The PDK used here is ASAP7 with modified .lib files: the timing, capacitance and power values were changed, while the .lef, .gds and wire RC files are unchanged. All results below are for the modified .lib, and differ from what the original PDK gives.

==> src/rtl/uart_receiver.sv <==
// 8N1 UART receive deframer: synchronises rx, oversamples each bit and pushes good bytes
// into an RX FIFO write port, with sticky framing-error and overrun flags.
module uart_receiver #(
   parameter int CLK_HZ     = 50_000_000,
   parameter int BAUD       = 115200,
   parameter int OVERSAMPLE = 16
) (
   input  logic       i_clk,
   input  logic       i_rst,
   input  logic       rx,
   input  logic       fifo_full,
   output logic [7:0] fifo_data,
   output logic       fifo_write_en,
   input  logic       i_clr_err,
   output logic       o_frame_err,
   output logic       o_overrun,
   output logic       o_busy
);

   localparam int DIV = CLK_HZ / (BAUD * OVERSAMPLE);
   localparam int DW  = (DIV > 1) ? $clog2(DIV) : 1;
   localparam int SW  = $clog2(OVERSAMPLE);
   localparam logic [DW-1:0] DIV_LAST = DW'(DIV - 1);
   localparam logic [SW-1:0] SC_MID   = SW'(OVERSAMPLE / 2 - 1);
   localparam logic [SW-1:0] SC_LAST  = SW'(OVERSAMPLE - 1);

   typedef enum logic [2:0] {
      IDLE  = 3'd0,
      START = 3'd1,
      DATA  = 3'd2,
      STOP  = 3'd3,
      DONE  = 3'd4,
      BREAK = 3'd5
   } state_t;

   state_t          state_q;
   logic            rx_meta_q;
   logic            rx_s_q;
   logic [DW-1:0]   div_q;
   logic [DW-1:0]   div_d;
   logic            tick_s;
   logic [SW-1:0]   sc_q;
   logic [2:0]      bc_q;
   logic [7:0]      shift_q;
   logic [7:0]      fifo_data_q;
   logic            fifo_write_en_q;
   logic            frame_err_q;
   logic            overrun_q;
   logic            busy_q;

   assign fifo_data     = fifo_data_q;
   assign fifo_write_en = fifo_write_en_q;
   assign o_frame_err   = frame_err_q;
   assign o_overrun     = overrun_q;
   assign o_busy        = busy_q;

   // Two-flop synchroniser; resets to the idle-high line level so release never looks like a start bit.
   always_ff @(posedge i_clk or negedge i_rst) begin
      if (!i_rst) begin
         rx_meta_q <= 1'b1;
         rx_s_q    <= 1'b1;
      end else begin
         rx_meta_q <= rx;
         rx_s_q    <= rx_meta_q;
      end
   end

   assign tick_s = (div_q == DIV_LAST);

   // Oversample tick divider, parked at zero while idle so the first tick lands DIV clocks after the start edge.
   always_comb begin
      div_d = div_q;
      if (state_q == IDLE) begin
         div_d = '0;
      end else if (tick_s) begin
         div_d = '0;
      end else begin
         div_d = div_q + DW'(1);
      end
   end

   // Deframing FSM with registered FIFO strobe, data and sticky flags; a set event beats a same-cycle clear.
   always_ff @(posedge i_clk or negedge i_rst) begin
      if (!i_rst) begin
         state_q         <= IDLE;
         div_q           <= '0;
         sc_q            <= '0;
         bc_q            <= 3'd0;
         shift_q         <= 8'h00;
         fifo_data_q     <= 8'h00;
         fifo_write_en_q <= 1'b0;
         frame_err_q     <= 1'b0;
         overrun_q       <= 1'b0;
         busy_q          <= 1'b0;
      end else begin
         div_q           <= div_d;
         fifo_write_en_q <= 1'b0;
         if (i_clr_err) begin
            frame_err_q <= 1'b0;
            overrun_q   <= 1'b0;
         end
         case (state_q)
            IDLE: begin
               if (!rx_s_q) begin
                  sc_q    <= '0;
                  bc_q    <= 3'd0;
                  state_q <= START;
                  busy_q  <= 1'b1;
               end
            end
            START: begin
               if (tick_s) begin
                  if (sc_q == SC_MID) begin
                     sc_q <= '0;
                     bc_q <= 3'd0;
                     if (rx_s_q) begin
                        state_q <= IDLE;
                        busy_q  <= 1'b0;
                     end else begin
                        state_q <= DATA;
                     end
                  end else begin
                     sc_q <= sc_q + SW'(1);
                  end
               end
            end
            DATA: begin
               if (tick_s) begin
                  if (sc_q == SC_LAST) begin
                     sc_q          <= '0;
                     shift_q[bc_q] <= rx_s_q;
                     if (bc_q == 3'd7) begin
                        state_q <= STOP;
                     end else begin
                        bc_q <= bc_q + 3'd1;
                     end
                  end else begin
                     sc_q <= sc_q + SW'(1);
                  end
               end
            end
            STOP: begin
               if (tick_s) begin
                  if (sc_q == SC_LAST) begin
                     sc_q <= '0;
                     if (rx_s_q) begin
                        state_q <= DONE;
                     end else begin
                        frame_err_q <= 1'b1;
                        state_q     <= BREAK;
                     end
                  end else begin
                     sc_q <= sc_q + SW'(1);
                  end
               end
            end
            DONE: begin
               state_q <= IDLE;
               busy_q  <= 1'b0;
               if (!fifo_full) begin
                  fifo_write_en_q <= 1'b1;
                  fifo_data_q     <= shift_q;
               end else begin
                  overrun_q <= 1'b1;
               end
            end
            BREAK: begin
               if (rx_s_q) begin
                  state_q <= IDLE;
                  busy_q  <= 1'b0;
               end
            end
            default: begin
               state_q <= IDLE;
               busy_q  <= 1'b0;
            end
         endcase
      end
   end

endmodule

==> config.mk <==
export PLATFORM = asap7
export DESIGN_NAME = uart_receiver
export DESIGN_NICKNAME = d
export VERILOG_FILES = /design/src/rtl/uart_receiver.sv
export SDC_FILE = /design/constraint.sdc
export NUM_CORES = 1
export LEC_CHECK = 0
export BUFFER_PORTS_ARGS = -buffer_cell BUFx4_ASAP7_75t_R
export CORE_MARGIN = 3
export CORE_UTILIZATION = 45
export CORNER = TC
export DETAILED_ROUTE_END_ITERATION = 16
export PLACE_DENSITY = 0.71
export SLEW_MARGIN = 5
export SYNTH_ARGS = -nofsm -noshare
export SYNTH_HDL_FRONTEND = slang
export SYNTH_SLANG_ARGS = --single-unit
export TC_NLDM_LIB_FILES = /design/modified/asap7sc7p5t_AO_RVT_TT_nldm_211120.lib /design/modified/asap7sc7p5t_INVBUF_RVT_TT_nldm_220122.lib /design/modified/asap7sc7p5t_OA_RVT_TT_nldm_211120.lib /design/modified/asap7sc7p5t_SIMPLE_RVT_TT_nldm_211120.lib /design/modified/asap7sc7p5t_SEQ_RVT_TT_nldm_220123.lib
==> constraint.sdc <==
# times in ps, capacitances in fF
create_clock -name i_clk -period 920 [get_ports i_clk]
set_clock_uncertainty 5 [all_clocks]
set_input_delay 46 -clock i_clk [delete_from_list [all_inputs] [get_ports i_clk]]
set_output_delay 46 -clock i_clk [all_outputs]
set_load 3 [all_outputs]
==> asap7_excerpts/config.mk <==
# From asap7/config.mk (excerpt)
# The design's config.mk overrides what is set with ?=.
export DONT_USE_CELLS          = *x1p*_ASAP7* *xp*_ASAP7*
export DONT_USE_CELLS          += SDF* ICG*
export IO_PLACER_H             ?= M4
export IO_PLACER_V             ?= M5
export PLACE_DENSITY ?= 0.60
export MIN_ROUTING_LAYER       ?= M2
export MIN_CLK_ROUTING_LAYER   ?= M4
export MAX_ROUTING_LAYER       ?= M7
==> asap7_excerpts/tech.lef <==
# From asap7/lef/asap7_tech_1x_201209.lef (excerpt)
LAYER M1
  TYPE ROUTING ;
  DIRECTION VERTICAL ;
  PITCH 0.036 ;
  WIDTH 0.018 ;
END M1
LAYER M2
  TYPE ROUTING ;
  DIRECTION HORIZONTAL ;
  WIDTH 0.018 ;
  PITCH 0.045 0.036 ;
END M2
LAYER M3
  TYPE ROUTING ;
  DIRECTION VERTICAL ;
  PITCH 0.036 ;
  WIDTH 0.018 ;
END M3
LAYER M4
  TYPE ROUTING ;
  DIRECTION HORIZONTAL ;
  PITCH 0.048 ;
  WIDTH 0.024 ;
END M4
LAYER M5
  TYPE ROUTING ;
  DIRECTION VERTICAL ;
  PITCH 0.048 ;
  WIDTH 0.024 ;
END M5
LAYER M6
  TYPE ROUTING ;
  DIRECTION HORIZONTAL ;
  PITCH 0.064 ;
  WIDTH 0.032 ;
END M6
LAYER M7
  TYPE ROUTING ;
  DIRECTION VERTICAL ;
  PITCH 0.064 ;
  WIDTH 0.032 ;
  TYPE ROUTING ;
  DIRECTION VERTICAL ;
END M7
# From asap7/lef/asap7sc7p5t_28_R_1x_220121a.lef (excerpt)
SITE asap7sc7p5t
  CLASS CORE ;
  SIZE 0.054 BY 0.270 ;
END asap7sc7p5t
==> asap7_excerpts/setRC.tcl <==
# From asap7/setRC.tcl (excerpt)
# kohm/um and fF/um, for estimates until the routed wires are extracted.
set_layer_rc -layer M2 -resistance 4.62311E-02 -capacitance 1.84542E-01
set_layer_rc -layer M3 -resistance 3.63251E-02 -capacitance 1.53955E-01
set_layer_rc -layer M4 -resistance 2.03083E-02 -capacitance 1.89434E-01
set_layer_rc -layer M5 -resistance 1.93005E-02 -capacitance 1.71593E-01
set_layer_rc -layer M6 -resistance 1.18619E-02 -capacitance 1.76146E-01
set_layer_rc -layer M7 -resistance 1.25311E-02 -capacitance 1.47030E-01
set_wire_rc -signal -resistance 3.23151E-02 -capacitance 1.73323E-01
set_wire_rc -clock -resistance 5.13971E-02 -capacitance 1.44549E-01
==> asap7_excerpts/modified/cells.lib <==
/* Modified .lib (not the original ASAP7 values) */
/* An excerpt, not the whole library; the values are the modified ones that the flow read. It holds,
   for a selection of cell families, the type with the most instances after synthesis. Some cells of
   the worst setup path after synthesis are included. Delay tables are given for some arcs of that
   path, cut to the rows and columns near its slews and loads. Of an arc's conditions, only those
   that set its delay on the path are kept. Further tables are examples, with their first few index
   points only. All files have the units and conditions of the first. Other cells, attributes and
   tables are omitted. */
/* /design/modified/asap7sc7p5t_AO_RVT_TT_nldm_211120.lib (modified) */
library (asap7sc7p5t_AO_RVT_TT_nldm_211120) {
  delay_model : table_lookup;
  capacitive_load_unit (1,ff);
  leakage_power_unit : "1pW";
  time_unit : "1ps";
  voltage_unit : "1V";
  nom_voltage : 0.7;
  lu_table_template (delay_template_7x7_x1) {
    variable_1 : input_net_transition;
    variable_2 : total_output_net_capacitance;
  }
  cell (AO21x1_ASAP7_75t_R) {
    area : 0.08748;
    leakage_power () {
      value : 168.653;
    }
    pin (Y) {
      direction : output;
      function : "(A1 * A2) + (B)";
      timing () {
        related_pin : "A1";
        timing_sense : positive_unate;
        timing_type : combinational;
        cell_rise (delay_template_7x7_x1) {
          index_1 ("5, 10");
          index_2 ("0.72, 1.44, 2.88");
          values ( \
            "16.9968, 20.3328, 26.3947", \
            "18.1262, 21.4606, 27.5169" \
          );
        }
      }
    }
    pin (A1) {
      direction : input;
      capacitance : 0.494862;
    }
    pin (A2) {
      direction : input;
      capacitance : 0.507318;
    }
    pin (B) {
      direction : input;
      capacitance : 0.507956;
    }
  }
}
/* /design/modified/asap7sc7p5t_INVBUF_RVT_TT_nldm_220122.lib (modified) */
library (asap7sc7p5t_INVBUF_RVT_TT_nldm_211120) {
  lu_table_template (delay_template_7x7_x1) {
    variable_1 : input_net_transition;
    variable_2 : total_output_net_capacitance;
  }
  cell (BUFx2_ASAP7_75t_R) {
    area : 0.0729;
    leakage_power () {
      value : 197.818;
    }
    pin (Y) {
      direction : output;
      function : "A";
      timing () {
        related_pin : "A";
        timing_sense : positive_unate;
        timing_type : combinational;
        cell_rise (delay_template_7x7_x1) {
          index_1 ("5, 10");
          index_2 ("1.44, 2.88, 5.76");
          values ( \
            "16.7963, 20.0848, 26.0107", \
            "18.5594, 21.7788, 27.8133" \
          );
        }
      }
    }
    pin (A) {
      direction : input;
      capacitance : 0.657163;
    }
  }
  cell (INVx1_ASAP7_75t_R) {
    area : 0.04374;
    leakage_power () {
      value : 50.6472;
    }
    pin (Y) {
      direction : output;
      function : "!A";
      timing () {
        related_pin : "A";
        timing_sense : negative_unate;
        timing_type : combinational;
        cell_rise (delay_template_7x7_x1) {
          index_1 ("5, 10, 20");
          index_2 ("0.72, 1.44, 2.88");
          values ( \
            "9.9463, 14.1714, 22.4287", \
            "12.5271, 16.7269, 24.9306", \
            "16.6942, 21.9868, 30.477" \
          );
        }
      }
    }
    pin (A) {
      direction : input;
      capacitance : 0.650924;
    }
  }
}
/* /design/modified/asap7sc7p5t_OA_RVT_TT_nldm_211120.lib (modified) */
library (asap7sc7p5t_OA_RVT_TT_nldm_211120) {
  lu_table_template (delay_template_7x7_x1) {
    variable_1 : input_net_transition;
    variable_2 : total_output_net_capacitance;
  }
  power_lut_template (power_template_7x7_x1) {
    variable_1 : input_transition_time;
    variable_2 : total_output_net_capacitance;
  }
  cell (OA21x2_ASAP7_75t_R) {
    area : 0.10206;
    leakage_power () {
      value : 176.044;
    }
    pin (Y) {
      direction : output;
      function : "(A1 * B) + (A2 * B)";
      internal_power () {
        related_pin : "B";
        when : "(!A1 * A2)";
        rise_power (power_template_7x7_x1) {
          index_1 ("5, 10");
          index_2 ("1.44, 2.88, 5.76");
          values ( \
            "0.118426, 0.124149, 0.129955", \
            "0.115901, 0.121452, 0.127406" \
          );
        }
      }
    }
    pin (A1) {
      direction : input;
      capacitance : 0.715542;
    }
    pin (A2) {
      direction : input;
      capacitance : 0.754509;
    }
    pin (B) {
      direction : input;
      capacitance : 0.738724;
    }
  }
  cell (OAI21x1_ASAP7_75t_R) {
    area : 0.11664;
    pin (Y) {
      direction : output;
      function : "(!A1 * !A2) + (!B)";
      timing () {
        related_pin : "B";
        timing_sense : negative_unate;
        timing_type : combinational;
        when : "(!A1 * A2)";
        cell_rise (delay_template_7x7_x1) {
          index_1 ("20, 40, 80");
          index_2 ("0.72, 1.44");
          values ( \
            "15.3924, 18.783", \
            "20.4755, 25.306", \
            "27.3872, 34.1014" \
          );
        }
      }
    }
    pin (A1) {
      direction : input;
      capacitance : 1.435;
    }
    pin (A2) {
      direction : input;
      capacitance : 1.22872;
    }
    pin (B) {
      direction : input;
      capacitance : 1.61339;
    }
  }
}
/* /design/modified/asap7sc7p5t_SIMPLE_RVT_TT_nldm_211120.lib (modified) */
library (asap7sc7p5t_SIMPLE_RVT_TT_nldm_211120) {
  lu_table_template (delay_template_7x7_x1) {
    variable_1 : input_net_transition;
    variable_2 : total_output_net_capacitance;
  }
  power_lut_template (power_template_7x7_x1) {
    variable_1 : input_transition_time;
    variable_2 : total_output_net_capacitance;
  }
  cell (AND3x1_ASAP7_75t_R) {
    area : 0.08748;
    leakage_power () {
      value : 158.193;
    }
    pin (Y) {
      direction : output;
      function : "(A * B * C)";
      timing () {
        related_pin : "A";
        timing_sense : positive_unate;
        timing_type : combinational;
        cell_rise (delay_template_7x7_x1) {
          index_1 ("5, 10");
          index_2 ("0.72, 1.44");
          values ( \
            "24.9696, 29.2816", \
            "26.4469, 30.8127" \
          );
        }
      }
    }
    pin (A) {
      direction : input;
      capacitance : 0.666423;
    }
    pin (B) {
      direction : input;
      capacitance : 0.624907;
    }
    pin (C) {
      direction : input;
      capacitance : 0.624088;
    }
  }
  cell (NAND2x1_ASAP7_75t_R) {
    area : 0.08748;
    leakage_power () {
      value : 71.1637;
    }
    pin (Y) {
      direction : output;
      function : "(!A) + (!B)";
      timing () {
        related_pin : "A";
        timing_sense : negative_unate;
        timing_type : combinational;
        cell_rise (delay_template_7x7_x1) {
          index_1 ("5, 10, 20");
          index_2 ("0.72, 1.44, 2.88");
          values ( \
            "9.02808, 11.6069, 16.6368", \
            "10.5205, 13.184, 18.1971", \
            "13.7031, 16.3164, 21.3916" \
          );
        }
      }
      internal_power () {
        related_pin : "B";
        rise_power (power_template_7x7_x1) {
          index_1 ("5, 10");
          index_2 ("0.72, 1.44, 2.88");
          values ( \
            "0.199712, 0.207656, 0.214091", \
            "0.191855, 0.198079, 0.205279" \
          );
        }
      }
    }
    pin (A) {
      direction : input;
      capacitance : 0.841656;
    }
    pin (B) {
      direction : input;
      capacitance : 0.841781;
    }
  }
  cell (NOR2x1_ASAP7_75t_R) {
    area : 0.08748;
    leakage_power () {
      value : 68.9328;
    }
    pin (Y) {
      direction : output;
      function : "(!A * !B)";
      timing () {
        related_pin : "A";
        timing_sense : negative_unate;
        timing_type : combinational;
        cell_rise (delay_template_7x7_x1) {
          index_1 ("5, 10");
          index_2 ("0.72, 1.44");
          values ( \
            "9.02126, 11.7484", \
            "10.4828, 13.2314" \
          );
        }
      }
    }
    pin (A) {
      direction : input;
      capacitance : 0.86117;
    }
    pin (B) {
      direction : input;
      capacitance : 0.874775;
    }
  }
  cell (OR2x2_ASAP7_75t_R) {
    area : 0.08748;
    pin (Y) {
      direction : output;
      function : "(A) + (B)";
      timing () {
        related_pin : "A";
        timing_sense : positive_unate;
        timing_type : combinational;
        cell_fall (delay_template_7x7_x1) {
          index_1 ("40, 80");
          index_2 ("1.44, 2.88, 5.76");
          values ( \
            "44.0453, 48.8125, 56.746", \
            "53.4441, 58.4931, 66.6601" \
          );
        }
      }
    }
    pin (A) {
      direction : input;
      capacitance : 0.476314;
    }
    pin (B) {
      direction : input;
      capacitance : 0.489518;
    }
  }
  cell (OR3x1_ASAP7_75t_R) {
    area : 0.08748;
    pin (Y) {
      direction : output;
      function : "(A) + (B) + (C)";
      timing () {
        related_pin : "A";
        timing_sense : positive_unate;
        timing_type : combinational;
        cell_fall (delay_template_7x7_x1) {
          index_1 ("40, 80, 160");
          index_2 ("0.72, 1.44, 2.88");
          values ( \
            "48.4768, 53.5388, 61.788", \
            "59.7489, 64.9312, 73.4137", \
            "75.9671, 81.4909, 90.2317" \
          );
        }
      }
    }
    pin (A) {
      direction : input;
      capacitance : 0.556018;
    }
    pin (B) {
      direction : input;
      capacitance : 0.519878;
    }
    pin (C) {
      direction : input;
      capacitance : 0.520147;
    }
  }
  cell (OR4x1_ASAP7_75t_R) {
    area : 0.10206;
    leakage_power () {
      value : 94.1565;
    }
    pin (Y) {
      direction : output;
      function : "(A) + (B) + (C) + (D)";
      timing () {
        related_pin : "D";
        timing_sense : positive_unate;
        timing_type : combinational;
        cell_fall (delay_template_7x7_x1) {
          index_1 ("20, 40");
          index_2 ("2.88, 5.76, 11.52");
          values ( \
            "69.3109, 84.5534, 111.752", \
            "73.9572, 89.1951, 116.387" \
          );
        }
      }
    }
    pin (A) {
      direction : input;
      capacitance : 0.560404;
    }
    pin (B) {
      direction : input;
      capacitance : 0.518744;
    }
    pin (C) {
      direction : input;
      capacitance : 0.51491;
    }
    pin (D) {
      direction : input;
      capacitance : 0.533198;
    }
  }
  cell (TIEHIx1_ASAP7_75t_R) {
    area : 0.04374;
    leakage_power () {
      value : 1.37663;
    }
    pin (H) {
      direction : output;
      function : "1";
    }
  }
  cell (XOR2x2_ASAP7_75t_R) {
    area : 0.16038;
    leakage_power () {
      value : 203.401;
    }
    pin (Y) {
      direction : output;
      function : "(A * !B) + (!A * B)";
      timing () {
        related_pin : "A";
        timing_sense : positive_unate;
        timing_type : combinational;
        when : "!B";
        cell_rise (delay_template_7x7_x1) {
          index_1 ("5, 10, 20");
          index_2 ("1.44, 2.88, 5.76");
          values ( \
            "34.044, 39.8178, 49.713", \
            "35.8269, 41.5966, 51.4917", \
            "39.1326, 44.8754, 54.736" \
          );
        }
      }
    }
    pin (A) {
      direction : input;
      capacitance : 0.939254;
    }
    pin (B) {
      direction : input;
      capacitance : 0.991472;
    }
  }
}
/* /design/modified/asap7sc7p5t_SEQ_RVT_TT_nldm_220123.lib (modified) */
library (asap7sc7p5t_SEQ_RVT_TT_nldm_220123) {
  lu_table_template (delay_template_7x7) {
    variable_1 : input_net_transition;
    variable_2 : total_output_net_capacitance;
  }
  power_lut_template (passive_power_template_7x1) {
    variable_1 : input_transition_time;
  }
  cell (DFFASRHQNx1_ASAP7_75t_R) {
    area : 0.37908;
    leakage_power () {
      value : 354.923;
    }
    pin (QN) {
      direction : output;
      function : "IQN";
      timing () {
        related_pin : "CLK";
        timing_sense : non_unate;
        timing_type : rising_edge;
        cell_fall (delay_template_7x7) {
          index_1 ("5, 10");
          index_2 ("1.44, 2.88, 5.76");
          values ( \
            "72.0849, 83.348, 100", \
            "74.2238, 85.4923, 102.144" \
          );
        }
      }
    }
    pin (CLK) {
      direction : input;
      capacitance : 0.573995;
      internal_power () {
        when : "(!D * !RESETN * !SETN * !QN)";
        rise_power (passive_power_template_7x1) {
          index_1 ("5, 10, 20");
          values ( \
            "0.19759, 0.19544, 0.191829" \
          );
        }
      }
    }
    pin (D) {
      direction : input;
      capacitance : 0.696482;
    }
    pin (RESETN) {
      direction : input;
      capacitance : 0.91734;
    }
    pin (SETN) {
      direction : input;
      capacitance : 1.33852;
    }
    ff (IQN,IQNN) {
      clear : "!SETN";
      clocked_on : "CLK";
      next_state : "!D";
      preset : "!RESETN";
    }
  }
}
Results with the modified .lib:
-- The excerpt's cells in the synthesized netlist
- instances and area (cell type ; number ; area (um^2)):
    DFFASRHQNx1 ; 37 ; 14.026
    NAND2x1 ; 27 ; 2.362
    INVx1 ; 26 ; 1.137
    OA21x2 ; 20 ; 2.041
    AND3x1 ; 12 ; 1.050
    OR4x1 ; 11 ; 1.123
    OR3x1 ; 10 ; 0.875
    BUFx2 ; 8 ; 0.583
    AO21x1 ; 7 ; 0.612
    OAI21x1 ; 6 ; 0.700
    OR2x2 ; 5 ; 0.437
    NOR2x1 ; 3 ; 0.262
    XOR2x2 ; 2 ; 0.321
    TIEHIx1 ; 1 ; 0.044
    types not in the excerpt (13) ; 32 ; 3.864
    total ; 207 ; 29.437

-- Slew, load and delay along the worst setup path after synthesis
OpenSTA, ideal clock, no wires.
- kind: reg2reg
- clock arrival at the launching flip-flop: 0.0 ps
- arc by arc (cell type ; pins ; edge in and out ; input slew (ps) ; load (fF) ; cell delay (ps)):
    DFFASRHQNx1 ; CLK to QN ; rise to fall ; 0.0 ; 3.94 ; 87.3
    OR2x2 ; A to Y ; fall to fall ; 55.7 ; 2.40 ; 51.0
    OR4x1 ; D to Y ; fall to fall ; 21.3 ; 3.45 ; 72.6
    OR3x1 ; B to Y ; fall to fall ; 44.9 ; 4.64 ; 72.1
    OR3x1 ; A to Y ; fall to fall ; 52.5 ; 1.61 ; 58.1
    OAI21x1 ; B to Y ; fall to rise ; 26.0 ; 0.70 ; 16.8
- arrival: 358.0 ps
- data required time: 885.5 ps
- setup slack: 527.6 ps

Results with the modified .lib:
==> results.json <==
{
  "status": "completed",
  "numCtsBuffers": 5,
  "cts_buffer_depth": 2,
  "rows": 29,
  "crit_path_end_kind": "register",
  "maxSlewHeadroom_pct": 47.9,
  "yosys.area.top_type": "DFFASRHQNx1",
  "cp-startpoint": "state_q[0]$_DFFE_PN0P_",
  "final_layout_size_suffix_gt1_share_pct": 25.7,
  "worstMarginPinSlew_ps": 167,
  "yosys.area.top_type_share_pct": 47.6,
  "clock.fmax_mhz": 2110,
  "fp.dieW_um": 14.1,
  "area_growth_pct": 17.1,
  "totalWireLength_um": 493,
  "min_period_ps": 473,
  "io_pins": 17,
  "grt_pass1_vias": 1774,
  "ctsResizeCount": 0,
  "rrSetupSlack_ps": 447,
  "clk_latency_ps": 57,
  "overflow": 0,
  "fillCellCount": 338,
  "cp.arrival_ps": 502,
  "gp_congestion": 0.531,
  "fin_tns_setup_ps": 0,
  "p_comb_share_pct": 7.2,
  "htreeDepth": 2,
  "final_cell_mix": "DFFASRHQNx1 (37), TIEHIx1 (37), NAND2x1 (27)",
  "intPower_mw": 0.0274,
  "grt_setup_unrepaired": "no",
  "grt_max_degree": 38,
  "worst-r2r-cell-count": 5,
  "setup.worst_path.end": "bc_q[2]$_DFFE_PN0P_",
  "start_util_pct": 46.7,
  "yosysSeqAreaShare_pct": 47.6,
  "grt_usage_pct": 3.18,
  "path_clk_slew_ps": 43,
  "cts_root_buffer": "BUFx2",
  "critPathLaunchType": "register",
  "setup-violations-final": 0,
  "hp-class": "in2reg",
  "synth_area_leaders": "DFFASRHQNx1 (48%), NAND2x1 (8.0%), OA21x2 (6.9%)",
  "ys.warnings.count": 1,
  "wl_per_cell_um": 1.55,
  "clock_sinks": 37,
  "synth-seq-cells": 37,
  "crit_required_ps": 949,
  "syn_inst": 207,
  "whs_ps": 4.35,
  "timing.final.crit_share_pct": 51.4,
  "port_buffers": 16,
  "timing.rr.start": "state_q[0]$_DFFE_PN0P_",
  "timing.rr.end": "bc_q[2]$_DFFE_PN0P_",
  "path_max_fanout": 11,
  "die_area_um2": 198,
  "cts_setup_buffers": 0,
  "viasPerCell": 6.14,
  "dieHeight_um": 14.1,
  "tritoncts": "done",
  "p_clk_share_pct": 50.9,
  "drc": 0,
  "core_um2": 63.0,
  "power_per_cell_area_nw_per_um2": 1470,
  "pwr-share-seq_pct": 41.9,
  "grt_pass1_wl_um": 845,
  "antenna_left": 0,
  "dpl.hpwl_um": 363,
  "p_leak_nw": 31.9,
  "peakVddDrop_v": 0.000447,
  "hold_viol": 0,
  "sw_frac_of_total_pct": 45.9,
  "drv_slew": 0,
  "num_vias": 1959,
  "drt_first_pass_iters": 4,
  "synth.distinct_cells": 27,
  "worstSetupPathType": "reg2reg",
  "ctsHoldBuffers": 4,
  "power.switching_mw": 0.0233,
  "drt_iter0_drc": 41,
  "max_cap_viol_count": 0,
  "postSynthAreaPerCell_um2": 0.142,
  "diodes": 0,
  "num-nets-final": 265,
  "mappedNetlistArea_um2": 29.4
}
-- layer usage --
metal,track usage [%],share of wire [%],vias to the layer above,wire length (um)
M1,-,-,777,-
M2,7.86,45,1100,224
M3,5.72,46,71,227
M4,1.18,6.9,11,34
M5,0.713,1.4,0,7
M6,0,0,0,0
M7,0,0,-,0
-- synth_stat cells --
cell,n
OAI22x1,2
AOI21x1,3
AND3x1,12
NAND2x1,27
BUFx3,3
BUFx2,8
AOI22x1,1
INVx2,1
OAI21x1,6
OA31x2,2
AND4x1,1
OR3x1,10
INVx1,26
OR2x2,5
AO32x1,2
OR5x1,5
OA211x2,3
AND2x2,5
OA21x2,20
NOR2x1,3
TIEHIx1,1
OR4x1,11
DFFASRHQNx1,37
AO221x1,2
AO21x1,7
XOR2x2,2
NOR3x1,2
-- critical path, cell delays in order (launching register included) --
cell	delay (ps)
DFFASRHQNx1	122
INVx1	74
OA211x2	101
OA21x2	64
OR4x1	62
AOI22x1	18
-- final cells by class --
class	count	area, um^2	area share, %
tie cells	37	1.62	4.70
multi-input cells	131	13.3	38.7
inverters	27	1.20	3.47
clock inverters	3	0.248	0.719
flip-flops and latches	37	14.0	40.7
well taps	58	1.69	4.91
repair buffers	21	2.00	5.80
clock buffers	5	0.365	1.06
-- cells by family after synthesis --
family | Yosys count | synth area share [%]
XOR/XNOR | 2 | 1.09
AND/OR/NAND/NOR | 81 | 25.7
flip-flops | 37 | 47.6
other | 1 | 0.149
buffers and inverters | 38 | 6.93
AO/OA/AOI/OAI | 48 | 18.5
-- registers in the layout (all words and copies together) (netlist names) --
signal / flops
state_q: 3
o_overrun: 1
o_busy: 1
sc_q: 4
fifo_data: 8
fifo_write_en: 1
o_frame_err: 1
rx_s_q: 1
shift_q: 8
rx_meta_q: 1
div_q: 5
bc_q: 3
-- metrics by stage --
stage / area (um^2) / util, % / power [mW] / cells / setup slack, ps
after detailed placement: 33.5 / 53.2 / 0.0254 / 306 / 463
after global placement: 33.5 / 53.2 / 0.0254 / 306 / 458
after CTS: 34.4 / 54.6 / 0.0511 / 318 / 453
final: 34.5 / 54.7 / 0.0507 / 319 / 447
after global routing: 34.5 / 54.7 / 0.0530 / 319 / 437
after floorplan: 31.0 / - / 0.0239 / 243 / 528
-- worst min path at each step --
stage / slack (ps) / start / depth (start not counted) / to
final: 4 / fifo_full / 2 / o_overrun$_DFF_PN0_
after global routing: 0.8 / fifo_full / 2 / o_overrun$_DFF_PN0_
after global placement: 51 / rx / 1 / rx_meta_q$_DFF_PN1_
after floorplan: 8 / i_rst / 0 / rx_meta_q$_DFF_PN1_
after CTS: 0.3 / i_rst / 2 / sc_q[1]$_DFFE_PN0P_
after detailed placement: 51 / rx / 1 / rx_meta_q$_DFF_PN1_
-- power groups by stage --
stage                     Sequential, mW  Combinational, mW  Clock, mW
after detailed placement          0.0221            0.00334          0
final                             0.0213            0.00365     0.0258
after global routing              0.0213            0.00396     0.0278
after floorplan                   0.0221            0.00178          0
after CTS                         0.0212            0.00358     0.0263
after global placement            0.0221            0.00334          0
Power figures use the tool's default switching activity.
